[config.mk]
export PLATFORM = ihp-sg13g2
export DESIGN_NAME = morse_decode_ctrl
export DESIGN_NICKNAME = d
export VERILOG_FILES = /design/src/rtl/morse_decode_ctrl_pkg.sv /design/src/rtl/morse_tick_gen.sv /design/src/rtl/morse_decode_ctrl.sv
export SDC_FILE = /design/constraint.sdc
export NUM_CORES = 1
export LEC_CHECK = 0
export BUFFER_PORTS_ARGS = -buffer_cell sg13g2_buf_2
export CAP_MARGIN = 25
export CORE_ASPECT_RATIO = 1.75
export CORE_MARGIN = 20
export CORE_UTILIZATION = 50
export DETAILED_ROUTE_END_ITERATION = 12
export PLACE_DENSITY = 0.79
export SLEW_MARGIN = 20
export SYNTH_ARGS = -nofsm -noshare
export SYNTH_HDL_FRONTEND = slang
export SYNTH_SLANG_ARGS = --single-unit
export TNS_END_PERCENT = 5
[constraint.sdc]
create_clock -name clk -period 1.5 [get_ports clk]
set_input_delay 0.3 -clock clk [delete_from_list [all_inputs] [get_ports clk]]
set_output_delay 0.3 -clock clk [all_outputs]
set_load 0.05 [all_outputs]
[src/rtl/morse_decode_ctrl_pkg.sv]
// rtl/morse_decode_ctrl_pkg.sv - shared character-code defines and buffer-shift types for morse_decode_ctrl
`ifndef MORSE_DEFINES_SVH
`define MORSE_DEFINES_SVH
`define CHAR_W          6
`define CHAR_CODE_SPACE 6'h00
`define CHAR_CODE_ERR   6'h3F
`endif

package morse_decode_ctrl_pkg;

    localparam int CHAR_BITS = `CHAR_W;
    localparam logic [CHAR_BITS-1:0] CODE_SPACE = `CHAR_CODE_SPACE;
    localparam logic [CHAR_BITS-1:0] CODE_ERR   = `CHAR_CODE_ERR;

    typedef enum logic [1:0] {
        SH_NONE,
        SH_CHAR,
        SH_SPACE,
        SH_ERR
    } shift_t;

endpackage

[src/rtl/morse_tick_gen.sv]
// rtl/morse_tick_gen.sv - free-running clock-enable divider, held at zero while run is low
module morse_tick_gen #(
    parameter int TICK_DIV = 500000
) (
    input  logic clk,
    input  logic rst_n,
    input  logic run,
    output logic tick
);

    localparam int CW = $clog2(TICK_DIV);
    localparam logic [CW-1:0] LAST = CW'(TICK_DIV - 1);

    logic [CW-1:0] cnt;

    always_ff @(posedge clk or negedge rst_n) begin
        if (!rst_n) begin
            cnt <= '0;
        end else if (!run) begin
            cnt <= '0;
        end else if (cnt == LAST) begin
            cnt <= '0;
        end else begin
            cnt <= cnt + CW'(1);
        end
    end

    assign tick = run && (cnt == LAST);

endmodule

[src/rtl/morse_decode_ctrl.sv]
// rtl/morse_decode_ctrl.sv - morse decode controller with scrolling display buffer
// Optional: define MORSE_CTRL_ERRCHAR_EN to insert the error code into the buffer on cap_error.
module morse_decode_ctrl
    import morse_decode_ctrl_pkg::*;
#(
    parameter int TICK_DIV = 500000,
    parameter int DISP_LEN = 6
) (
    input  logic                       clk,
    input  logic                       rst_n,
    input  logic                       enable,
    input  logic                       clear,
    input  logic                       cap_char_end,
    input  logic                       cap_word_end,
    input  logic                       cap_error,
    input  logic [`CHAR_W-1:0]         char_in,
    output logic                       cap_start,
    output logic                       cap_ce,
    output logic [DISP_LEN*`CHAR_W-1:0] disp,
    output logic [2:0]                 count,
    output logic                       busy
);

    typedef enum logic [2:0] {
        IDLE,
        ARM,
        LISTEN,
        COMMIT,
        SPACE
    } state_t;

    localparam logic [2:0] CNT_MAX = 3'(DISP_LEN);

    state_t state, state_nxt;
    logic   word_pend, word_pend_nxt;
    shift_t shift_op;
    logic   do_shift;
    logic [CHAR_BITS-1:0] shift_code;

    logic [DISP_LEN-1:0][CHAR_BITS-1:0] buf_q;
    logic [2:0] count_q;

    always_ff @(posedge clk or negedge rst_n) begin
        if (!rst_n) begin
            state     <= IDLE;
            word_pend <= 1'b0;
        end else begin
            state     <= state_nxt;
            word_pend <= word_pend_nxt;
        end
    end

    // The buffer shift is issued on the edge that leaves LISTEN, so disp
    // follows a strobe by exactly one clock; COMMIT/SPACE are the settle cycles.
    always_comb begin
        state_nxt     = state;
        word_pend_nxt = word_pend;
        shift_op      = SH_NONE;
        if (!enable) begin
            state_nxt     = IDLE;
            word_pend_nxt = 1'b0;
        end else begin
            case (state)
                IDLE: begin
                    state_nxt     = ARM;
                    word_pend_nxt = 1'b0;
                end
                ARM: state_nxt = LISTEN;
                LISTEN: begin
                    if (cap_error) begin
                        state_nxt = ARM;
`ifdef MORSE_CTRL_ERRCHAR_EN
                        shift_op  = SH_ERR;
`endif
                    end else if (cap_char_end) begin
                        state_nxt     = COMMIT;
                        shift_op      = SH_CHAR;
                        word_pend_nxt = cap_word_end;
                    end else if (cap_word_end) begin
                        state_nxt = SPACE;
                        shift_op  = SH_SPACE;
                    end
                end
                COMMIT: begin
                    word_pend_nxt = 1'b0;
                    if (word_pend) begin
                        state_nxt = SPACE;
                        shift_op  = SH_SPACE;
                    end else begin
                        state_nxt = LISTEN;
                    end
                end
                SPACE:   state_nxt = LISTEN;
                default: state_nxt = IDLE;
            endcase
        end
    end

    always_comb begin
        do_shift   = 1'b0;
        shift_code = char_in;
        case (shift_op)
            SH_CHAR: begin
                do_shift   = 1'b1;
                shift_code = char_in;
            end
            SH_SPACE: begin
                do_shift   = (count_q != 3'd0) && (buf_q[0] != CODE_SPACE);
                shift_code = CODE_SPACE;
            end
            SH_ERR: begin
                do_shift   = 1'b1;
                shift_code = CODE_ERR;
            end
            default: begin
                do_shift   = 1'b0;
                shift_code = char_in;
            end
        endcase
    end

    always_ff @(posedge clk or negedge rst_n) begin
        if (!rst_n) begin
            buf_q   <= {DISP_LEN{CODE_SPACE}};
            count_q <= 3'd0;
        end else if (clear) begin
            buf_q   <= {DISP_LEN{CODE_SPACE}};
            count_q <= 3'd0;
        end else if (do_shift) begin
            buf_q <= {buf_q[DISP_LEN-2:0], shift_code};
            if (count_q != CNT_MAX) begin
                count_q <= count_q + 3'd1;
            end
        end
    end

    morse_tick_gen #(
        .TICK_DIV(TICK_DIV)
    ) u_tick_gen (
        .clk  (clk),
        .rst_n(rst_n),
        .run  (enable && (state != IDLE)),
        .tick (cap_ce)
    );

    assign cap_start = (state == ARM);
    assign busy      = (state != IDLE);
    assign disp      = buf_q;
    assign count     = count_q;

endmodule

==> results of run 1 <==
## where the power goes
| group | internal [mW] | switching (mW) | total [mW] |
|---|---|---|---|
| registers | 2.25 | 0.0133 | 2.27 |
| logic | 0.0414 | 0.0896 | 0.131 |
| clock network | 0.805 | 0.446 | 1.25 |
## layout make-up
cell class | instances | area (um2)
Inverter | 11 | 59.9
Multi-Input combinational cell | 224 | 2140
Clock inverter | 2 | 10.9
Clock buffer | 17 | 392
Sequential cell | 62 | 3050
Fill cell | 543 | 3860
Timing Repair Buffer | 97 | 835
## stage by stage
stage / utilization (%) / hold slack [ns] / instance area, um2
after floorplan: - / 0.283 / 5400
final: 62.7 / 0.170 / 6490
after global placement: 57.3 / 0.279 / 5930
after CTS: 62.3 / 0.151 / 6450
after detailed placement: 57.3 / 0.288 / 5930
after global routing: 62.7 / 0.150 / 6490
## registers in the layout, indices dropped and copies added, names as in the netlist
signal,cells
disp,36
u_tick_gen.cnt,19
count,3
state,3
word_pend,1
## placed cells by master, fill, tap and decap left out, types with 8 or more instances in the layout
cell       n
a21oi_1   35
a22oi_1    8
buf_1     33
buf_2     63
buf_8     17
dfrbpq_1  56
inv_1     13
nand2_1   44
nand2b_1  33
nor2_1    30
nor3_1     9
xnor2_1   11
## layer usage
| metal | part of all wire [%] | GRT usage (%) |
|---|---|---|
| Metal3 | 41 | 9.38 |
| Metal2 | 56 | 18.3 |
| Metal4 | 3.8 | 0.479 |
| Metal5 | 0.010 | 0 |
## final timing paths
path | endpoint | slack [ns] | cells past startpoint
worst min-delay path | disp[4] | 0.17 | 3
worst max register to register | u_tick_gen.cnt[17] | -0.04 | 13
min in group asynchronous | disp[11] | 0.20 | 1
worst min register to register | disp[34] | 0.30 | 2
max in group asynchronous | u_tick_gen.cnt[9] | 0.91 | 3
worst max-delay path | cap_ce | -0.08 | 6
## cell usage after synthesis, types with 6 or more instances
master / instances
nand3_1: 7
dfrbpq_1: 62
a21oi_1: 35
nor2_1: 34
inv_1: 11
xnor2_1: 11
buf_2: 6
xor2_1: 7
nand2b_1: 34
nor3_1: 10
a22oi_1: 8
o21ai_1: 6
nand2_1: 45
## what timing repair did
item,4_1_cts,5_1_grt
endpoints found under the hold margin,0,0
endpoints found under the setup margin,1,8
resized for setup,12,9
pin swaps,5,7
setup buffers,11,2
## logic make-up after synthesis
kind of cell | synth area share (%)
simple gates | 24.7
flops | 56.3
compound gates | 9.01
buf+inv | 4.81
xor+xnor | 4.84
mux | 0.336
## worst max-delay path, delay by kind of cell (launching register included)
kind	cells	cell delay (ns)
simple gates	4	0.56
buf+inv	2	0.21
flops	1	0.19
==> metrics.cfg, run 1 <==
[cts]
cts_tree=done
cts_root_buffer=buf_4
cts-hold-fix-buffers=0
clk_pin_slew_ns=0.03
clk_latency_ns=0.33
cts.sinks=62
cts_buffer_depth=2
htreeDepth=4
numCtsBuffers=17

[floorplan]
tap_cells=0
dieHeight_um=177
rows=35
die_w_um=119
pin_count=55
dieArea_um2=21000
start_util_pct=52.1
core-area_um2=10400

[timing]
setup_violations=8
setup_tns_ns=-0.283
fin_skew_ns=0.00360
drv_fanout=1
max_freq_mhz=631
fin_ws_ns=-0.0842
worst_pin_slew_ns=0.229
period_needed_ns=1.58
slew_headroom_pct=90.9
slew_viol_final=0
fin_crit_sh_pct=106
finalHoldViolations=0
rsz0062_at_grt=yes

[status]
status=complete, but fails checks
violations=max-fanout violations, negative setup slack

[critical_path]
crit_slowest_cell=dfrbpq_2
crit_arrival_ns=1.28
crit_required_ns=1.20
endpoint_kind=output pin
max_stage_delay_ns=0.19
crit_top_cell=nand4_1
worstSetupPathType=reg2out
crit_start=u_tick_gen.cnt[15]
cp_max_fo=3
reg2reg_from=u_tick_gen.cnt[15]
cp_cell_sequence=nand4_1 -> nor4_2 -> nand4_1 -> buf_1 -> nor2_2 -> buf_8
start_kind=flip-flop

[power]
cellPowerDensity_nw_per_um2=562
total_power_mw=3.65
power.leakage_nw=275
vdd_ir_drop_max_uv=7240

[placement]
dp.cells=383
portBuffers=54
gp_congestion=0.537
place_ws_ns=0.146
dp_hpwl_um=7380

[detailed_routing]
ant_nets=0
drc_errors=0
wl_metal2_um=5480
metal4_length_um=377
drtIter0Drc=81
finalWirelength_um=9860
routedWlPerCell_um=23.9
firstDrtPassIters=4
vias=2474
vias_per_cell=5.99
wl_metal3_um=4000

[finish]
diodes=0
final_net_count=426
layout-drive-gt1-share_pct=23.5
final_cell_count_no_fill=413
area_delta_synth_final_pct=20.2

[synth]
synth_cell_types=27
synth_ff_type=dfrbpq_1
syn_area_per_cell_um2=17.2
synth_area_leader_cell=dfrbpq_1
synth_top_area_share_pct=56.3
synth.area.top_cells=dfrbpq_1, nand2_1, a21oi_1, nand2b_1, nor2_1
ys_warn_count=1
yosysSeqAreaShare_pct=56.3
netlist_area_um2=5400
synth_nets=326
yosys_register_bits=62
synthCells=313

[global_route]
antenna_found_initial=0
track_usage_pct=6.72
grt_pass1_wl_um=15500
grt_pass1_vias=2400
overflow=0
grt_max_degree=17

[worst_hold_path]
hp-class=in2reg
hp-start=char_in[4]

[job]
drv_cap=0

No activity file was read; power rests on OpenSTA's default activity.
==> run 2, diff against run 1 <==
--- a/config.mk
+++ b/config.mk
@@ -5,13 +5,14 @@
 export SDC_FILE = /design/constraint.sdc
 export NUM_CORES = 1
 export LEC_CHECK = 0
+export ABC_AREA = 1
 export BUFFER_PORTS_ARGS = -buffer_cell sg13g2_buf_2
 export CAP_MARGIN = 25
 export CORE_ASPECT_RATIO = 1.75
 export CORE_MARGIN = 20
 export CORE_UTILIZATION = 50
 export DETAILED_ROUTE_END_ITERATION = 12
-export PLACE_DENSITY = 0.79
+export PLACE_DENSITY = 0.8
 export SLEW_MARGIN = 20
 export SYNTH_ARGS = -nofsm -noshare
 export SYNTH_HDL_FRONTEND = slang
==> run 2 against run 1 <==
Against the previous run: the run ends with max-fanout violations unresolved; maximum frequency up 5.7%; clock power about the same; final cell count down 0.24%; routed wire length down 7.3%; utilization up 2.0 points; largest cell class unchanged; synthesized cell count down 0.32%; non-clock buffer count down 4; global-route usage down 0.12 points.
==> metrics.cfg, run 2 <==
[status]
status=complete, but fails checks
violations=max-fanout violations

[finish]
largest_register_ffs=36
multi_input_area_um2=1670
final_cell_count_no_fill=412
seq_area_um2=3040
area_delta_synth_final_pct=24.4
utilization_pct=64.6
final_cell_mix=dfrbpq_1, buf_2, inv_1
fillerInstances=487
diodes=0
final_net_count=425
layout-drive-gt1-share_pct=24.5

[critical_path]
cp_max_fo=4
crit_arrival_ns=1.20
endpoint_kind=output pin
crit_required_ns=1.20
start_kind=flip-flop
worstSetupPathType=reg2out

[detailed_routing]
vias=2369
firstDrtPassIters=4
drtIter0Drc=148
routedWlPerCell_um=22.2
vias_per_cell=5.75
drc_errors=0
finalWirelength_um=9140
ant_nets=0

[synth]
synth_nets=325
synth_most_common_cell=dfrbpq_1
netlist_area_um2=5070
synth_cell_types=22
yosysSeqAreaShare_pct=60.0
synth_area_leader_cell=dfrbpq_1
synth.area.top_cells=dfrbpq_1, o21ai_1, nand3_1, inv_1, nor2_1
yosys_register_bits=62
syn_area_per_cell_um2=16.2
synth_top_area_share_pct=60.0
synth_ff_type=dfrbpq_1
synthCells=312
ys_warn_count=1
ys_top_cells_by_count=dfrbpq_1, inv_1, o21ai_1

[placement]
dp.cells=391
place_ws_ns=0.00299
gp_congestion=0.548
dp_hpwl_um=7160
portBuffers=54

[floorplan]
start_util_pct=52.0
dieArea_um2=20100
pin_count=55
tap_cells=0
die_w_um=116
dieHeight_um=173
core-area_um2=9750
rows=34

[cts]
cts_tree=done
clk_latency_ns=0.33
cts_root_buffer=buf_4
cts.sinks=62
clk_pin_slew_ns=0.03
numCtsBuffers=17
cts-hold-fix-buffers=0
cts_buffer_depth=2
htreeDepth=4

[power]
cellPowerDensity_nw_per_um2=625
pwr-share-comb_pct=8.4
total_power_mw=3.94
switching_power_mw=0.712
power.clock.fraction_pct=31.7
power.leakage_nw=256
p_int_mw=3.23
swShare_pct=18.1
power_frac_seq_pct=59.9
vdd_ir_drop_max_uv=12100

[worst_hold_path]
hp-class=in2reg

[timing]
fin_skew_ns=0.00368
fin_ws_ns=0.000519
drv_fanout=1
slew_viol_final=0
period_needed_ns=1.50
fin_crit_sh_pct=100
setup_violations=0
slew_headroom_pct=90.1
rsz0062_at_grt=yes
setup_tns_ns=0
max_freq_mhz=667
finalHoldViolations=0
worst_pin_slew_ns=0.249

[global_route]
overflow=0
track_usage_pct=6.61
antenna_found_initial=0
grt_max_degree=17
grt_pass1_wl_um=14500
grt_pass1_vias=2300

[job]
drv_cap=0

[run 2: changes by cell type in the layout (fill, tap and decap cells not counted), moves of 8 or more]
cell / previous run / this run
o21ai_1: 6 / 43
nand2_1: 44 / 13
nor3_1: 9 / 17
a21oi_1: 35 / 3
inv_1: 13 / 59
xnor2_1: 11 / 0
nand3_1: 7 / 41
nand2b_1: 33 / 2
[run 2: layout make-up]
class                           instances  share of cell area, %
Multi-Input combinational cell        181                   26.6
Clock inverter                          2                  0.173
Sequential cell                        62                   48.3
Timing Repair Buffer                   93                   13.8
Inverter                               57                   4.92
Clock buffer                           17                   6.22
[run 2: worst max-delay path, stage by stage (launching register included)]
cell,delay (ns)
dfrbpq_1,0.21
nor4_1,0.20
nand4_1,0.20
nor3_2,0.15
buf_8,0.12
[run 2: repair_timing]
item | 4_1_cts | 5_1_grt
setup endpoints to repair | 1 | 18
pin swaps | 1 | 3
gates resized for setup | 2 | 11
hold endpoints to repair | 0 | 0
gates cloned | 0 | 0
setup buffers | 1 | 1
[run 2: worst paths after layout]
kind	to	slack, ns	start	cells after the start
min in group asynchronous	disp[13]	0.18	rst_n	1
max in group asynchronous	u_tick_gen.cnt[1]	0.90	rst_n	3
setup / recovery	cap_ce	0.0005	u_tick_gen.cnt[5]	4
hold reg to reg	u_tick_gen.cnt[0]	0.28	u_tick_gen.cnt[0]	1
hold / removal	state[1]	0.13	cap_word_end	2
setup reg to reg	u_tick_gen.cnt[15]	0.12	u_tick_gen.cnt[0]	11
[run 2: logic make-up (layout without fill, tap and decap cells)]
logic type      Yosys count  after routing  synth area share [%]
compound gates           48             48                  8.70
xor+xnor                  1              1                 0.287
simple gates            132            132                  23.2
flops                    62             62                  60.0
buf+inv                  69            169                  7.84
[run 2: metal layers]
layer / vias up / wire length, um / global-route usage, %
Metal3: 49 / 3630 / 9.37
Metal2: 1049 / 5280 / 18.2
Metal5: - / 0 / 0
Metal4: 0 / 236 / 0
Metal1: 1271 / - / -
[run 2: through the flow]
| stage | hold slack [ns] | area (um2) |
|---|---|---|
| floorplan | 0.258 | 5070 |
| global placement | 0.269 | 5820 |
| detailed placement | 0.271 | 5820 |
| CTS | 0.127 | 6240 |
| global route | 0.116 | 6300 |
| finish | 0.134 | 6300 |
[run 2: power groups by stage]
stage	registers [mW]	clock network, mW	logic, mW
CTS	2.36	1.27	0.330
global placement	2.38	0	0.323
detailed placement	2.38	0	0.329
floorplan	2.46	0	0.104
global route	2.37	1.33	0.355
finish	2.36	1.25	0.329
==> run 3, diff against run 2 <==
--- a/config.mk
+++ b/config.mk
@@ -12,9 +12,10 @@
 export CORE_MARGIN = 20
 export CORE_UTILIZATION = 50
 export DETAILED_ROUTE_END_ITERATION = 12
-export PLACE_DENSITY = 0.8
+export PLACE_DENSITY = 0.79
 export SLEW_MARGIN = 20
 export SYNTH_ARGS = -nofsm -noshare
 export SYNTH_HDL_FRONTEND = slang
+export SYNTH_HIERARCHICAL = 1
 export SYNTH_SLANG_ARGS = --single-unit
 export TNS_END_PERCENT = 5
==> run 3 against run 2 <==
Against the previous run: the flow still finishes with violations (max-fanout violations); maximum frequency increased by 1.0%; die area increased by 5.2%; critical endpoint unchanged; register-to-register slack got worse by 0.09 ns; worst hold slack improved by 0.010 ns; power increased by 1.3%; final cell count increased by 4.6%; flip-flop and latch count unchanged; sequential share of layout area decreased by 0.67 points; global-route usage increased by 0.27 points; area after synthesis increased by 7.4%; utilization decreased by 2.9 points.
==> metrics.cfg, run 3 <==
[global_route]
track_usage_pct=6.87
grt_pass1_wl_um=15600
overflow=0
grt_pass1_vias=2364
antenna_found_initial=0
grt_max_degree=17

[critical_path]
crit_buf_inv=2
worstSetupPathType=reg2out
crit_required_ns=1.20
r2r_slack_ns=0.03
r2r_end=u_tick_gen/cnt[16]
max_stage_delay_ns=0.20
reg2reg_from=u_tick_gen/cnt[0]
cp_max_fo=4
critPathTopFamily=simple AND/OR/NAND/NOR gates
endpoint_kind=output pin
crit_slowest_cell=dfrbpq_1
crit_arrival_ns=1.18
start_kind=flip-flop
reg2reg_depth=15
cp_cell_sequence=nand2_2 -> nor3_2 -> buf_2 -> nand4_1 -> nor2_2 -> buf_8

[power]
power.leakage_nw=284
total_power_mw=3.99
vdd_ir_drop_max_uv=6030
cellPowerDensity_nw_per_um2=624

[floorplan]
tap_cells=0
start_util_pct=52.6
die_w_um=119
rows=35
dieHeight_um=178
pin_count=55
dieArea_um2=21200
core-area_um2=10400

[cts]
cts.sinks=62
clk_latency_ns=0.33
cts_buffer_depth=2
clk_pin_slew_ns=0.03
numCtsBuffers=17
htreeDepth=4
cts_tree=done
cts-hold-fix-buffers=0
cts_root_buffer=buf_4

[finish]
area_delta_synth_final_pct=17.5
final_cell_mix=nand2_1, dfrbpq_1, buf_2
utilization_pct=61.7
fin_area_um2=6390
final_net_count=444
diodes=0
final_cell_count_no_fill=431
layout-drive-gt1-share_pct=24.6
largest_register_ffs=36
final_common_cell=nand2_1

[synth]
syn_area_per_cell_um2=16.7
synth_cell_types=26
synthCells=326
yosysSeqAreaShare_pct=55.8
synth_most_common_cell=nand2_1
synth_area_leader_cell=dfrbpq_1
synth.area.top_cells=dfrbpq_1, nand2_1, nand3_1, nor2_1, buf_16
netlist_area_um2=5440
synth_nets=339
yosys_register_bits=62
ys_top_cells_by_count=nand2_1, dfrbpq_1, nand3_1
ys_warn_count=4
synth_top_area_share_pct=55.8
synth_ff_type=dfrbpq_1

[timing]
whs_ns=0.145
fin_crit_sh_pct=99.0
fin_skew_ns=0.00292
setup_tns_ns=0
period_needed_ns=1.48
max_freq_mhz=674
drv_fanout=1
setup_violations=0
worst_pin_slew_ns=0.230
slew_viol_final=0
finalHoldViolations=0
rsz0062_at_grt=yes
slew_headroom_pct=90.8
fin_ws_ns=0.0156

[job]
drv_cap=0

[worst_hold_path]
hp-start=char_in[5]
hp-class=in2reg
hold_end=disp[5]
hold_depth=3

[detailed_routing]
ant_nets=0
vias_per_cell=5.73
firstDrtPassIters=4
routedWlPerCell_um=22.9
finalWirelength_um=9890
drtIter0Drc=108
drc_errors=0
vias=2471

[placement]
dp_hpwl_um=7760
gp_congestion=0.556
dp.cells=405
portBuffers=54
place_ws_ns=0.0820
post_dp_cell_area_um2=5890

[status]
status=complete, but fails checks
violations=max-fanout violations

## run 3: cell types whose count changed in the layout (fill, tap and decap cells not counted), sizes merged, moves of 4 or more
cell   change
a21oi      +7
buf        +5
inv       -29
nand2     +73
nor2      +10
nor2b      -4
o21ai     -38
## run 3: worst min-delay path, delay by kind of cell
kind,cells,cell delay [ns]
AOI/OAI and AO/OA,1,0.05
buffers and inverters,1,0.06
and+or+nand+nor,1,0.03
## run 3: cell families after synthesis
family	synth area share (%)
AOI/OAI and AO/OA	2.80
xor gates and xnor gates	0.267
buffers and inverters	9.04
DFF	55.8
and+or+nand+nor	32.1
## run 3: how the worst max path moves through the flow
stage | start | to | slack (ns) | cells past startpoint
finish | u_tick_gen/cnt[0] | cap_ce | 0.02 | 6
detailed placement | u_tick_gen/cnt[0] | u_tick_gen/cnt[16] | 0.08 | 9
global route | u_tick_gen/cnt[0] | cap_ce | -0.09 | 6
floorplan | u_tick_gen/cnt[0] | u_tick_gen/cnt[16] | 0.10 | 10
CTS | u_tick_gen/cnt[13] | cap_ce | 0.005 | 7
global placement | enable | disp[26] | 0.16 | 11
## run 3: power breakdown
part           internal (mW)  switching (mW)
clock                  0.806           0.452
sequential              2.33          0.0466
combinational          0.104           0.253
total                   3.24           0.751
## run 3: final cells by class
cell class / count / area (um2)
inverters: 28 / 163
multi-input cells: 224 / 1930
repair buffers: 98 / 851
fillers: 546 / 3960
clock inverters: 2 / 10.9
flip-flops and latches: 62 / 3040
clock buffers: 17 / 392
## run 3: timing repair
| item | CTS | global route |
|---|---|---|
| gates resized for setup | 8 | 2 |
| setup endpoints to repair | 1 | 9 |
| pin swaps | 2 | 2 |
| setup buffers | 7 | 0 |
## run 3: layer usage
layer | routed length, um | vias to the layer above | track usage, %
Metal1 | - | 1322 | -
Metal2 | 5960 | 1097 | 20.3
Metal3 | 3650 | 50 | 8.75
Metal4 | 268 | 2 | 0
Metal5 | 14 | - | 0
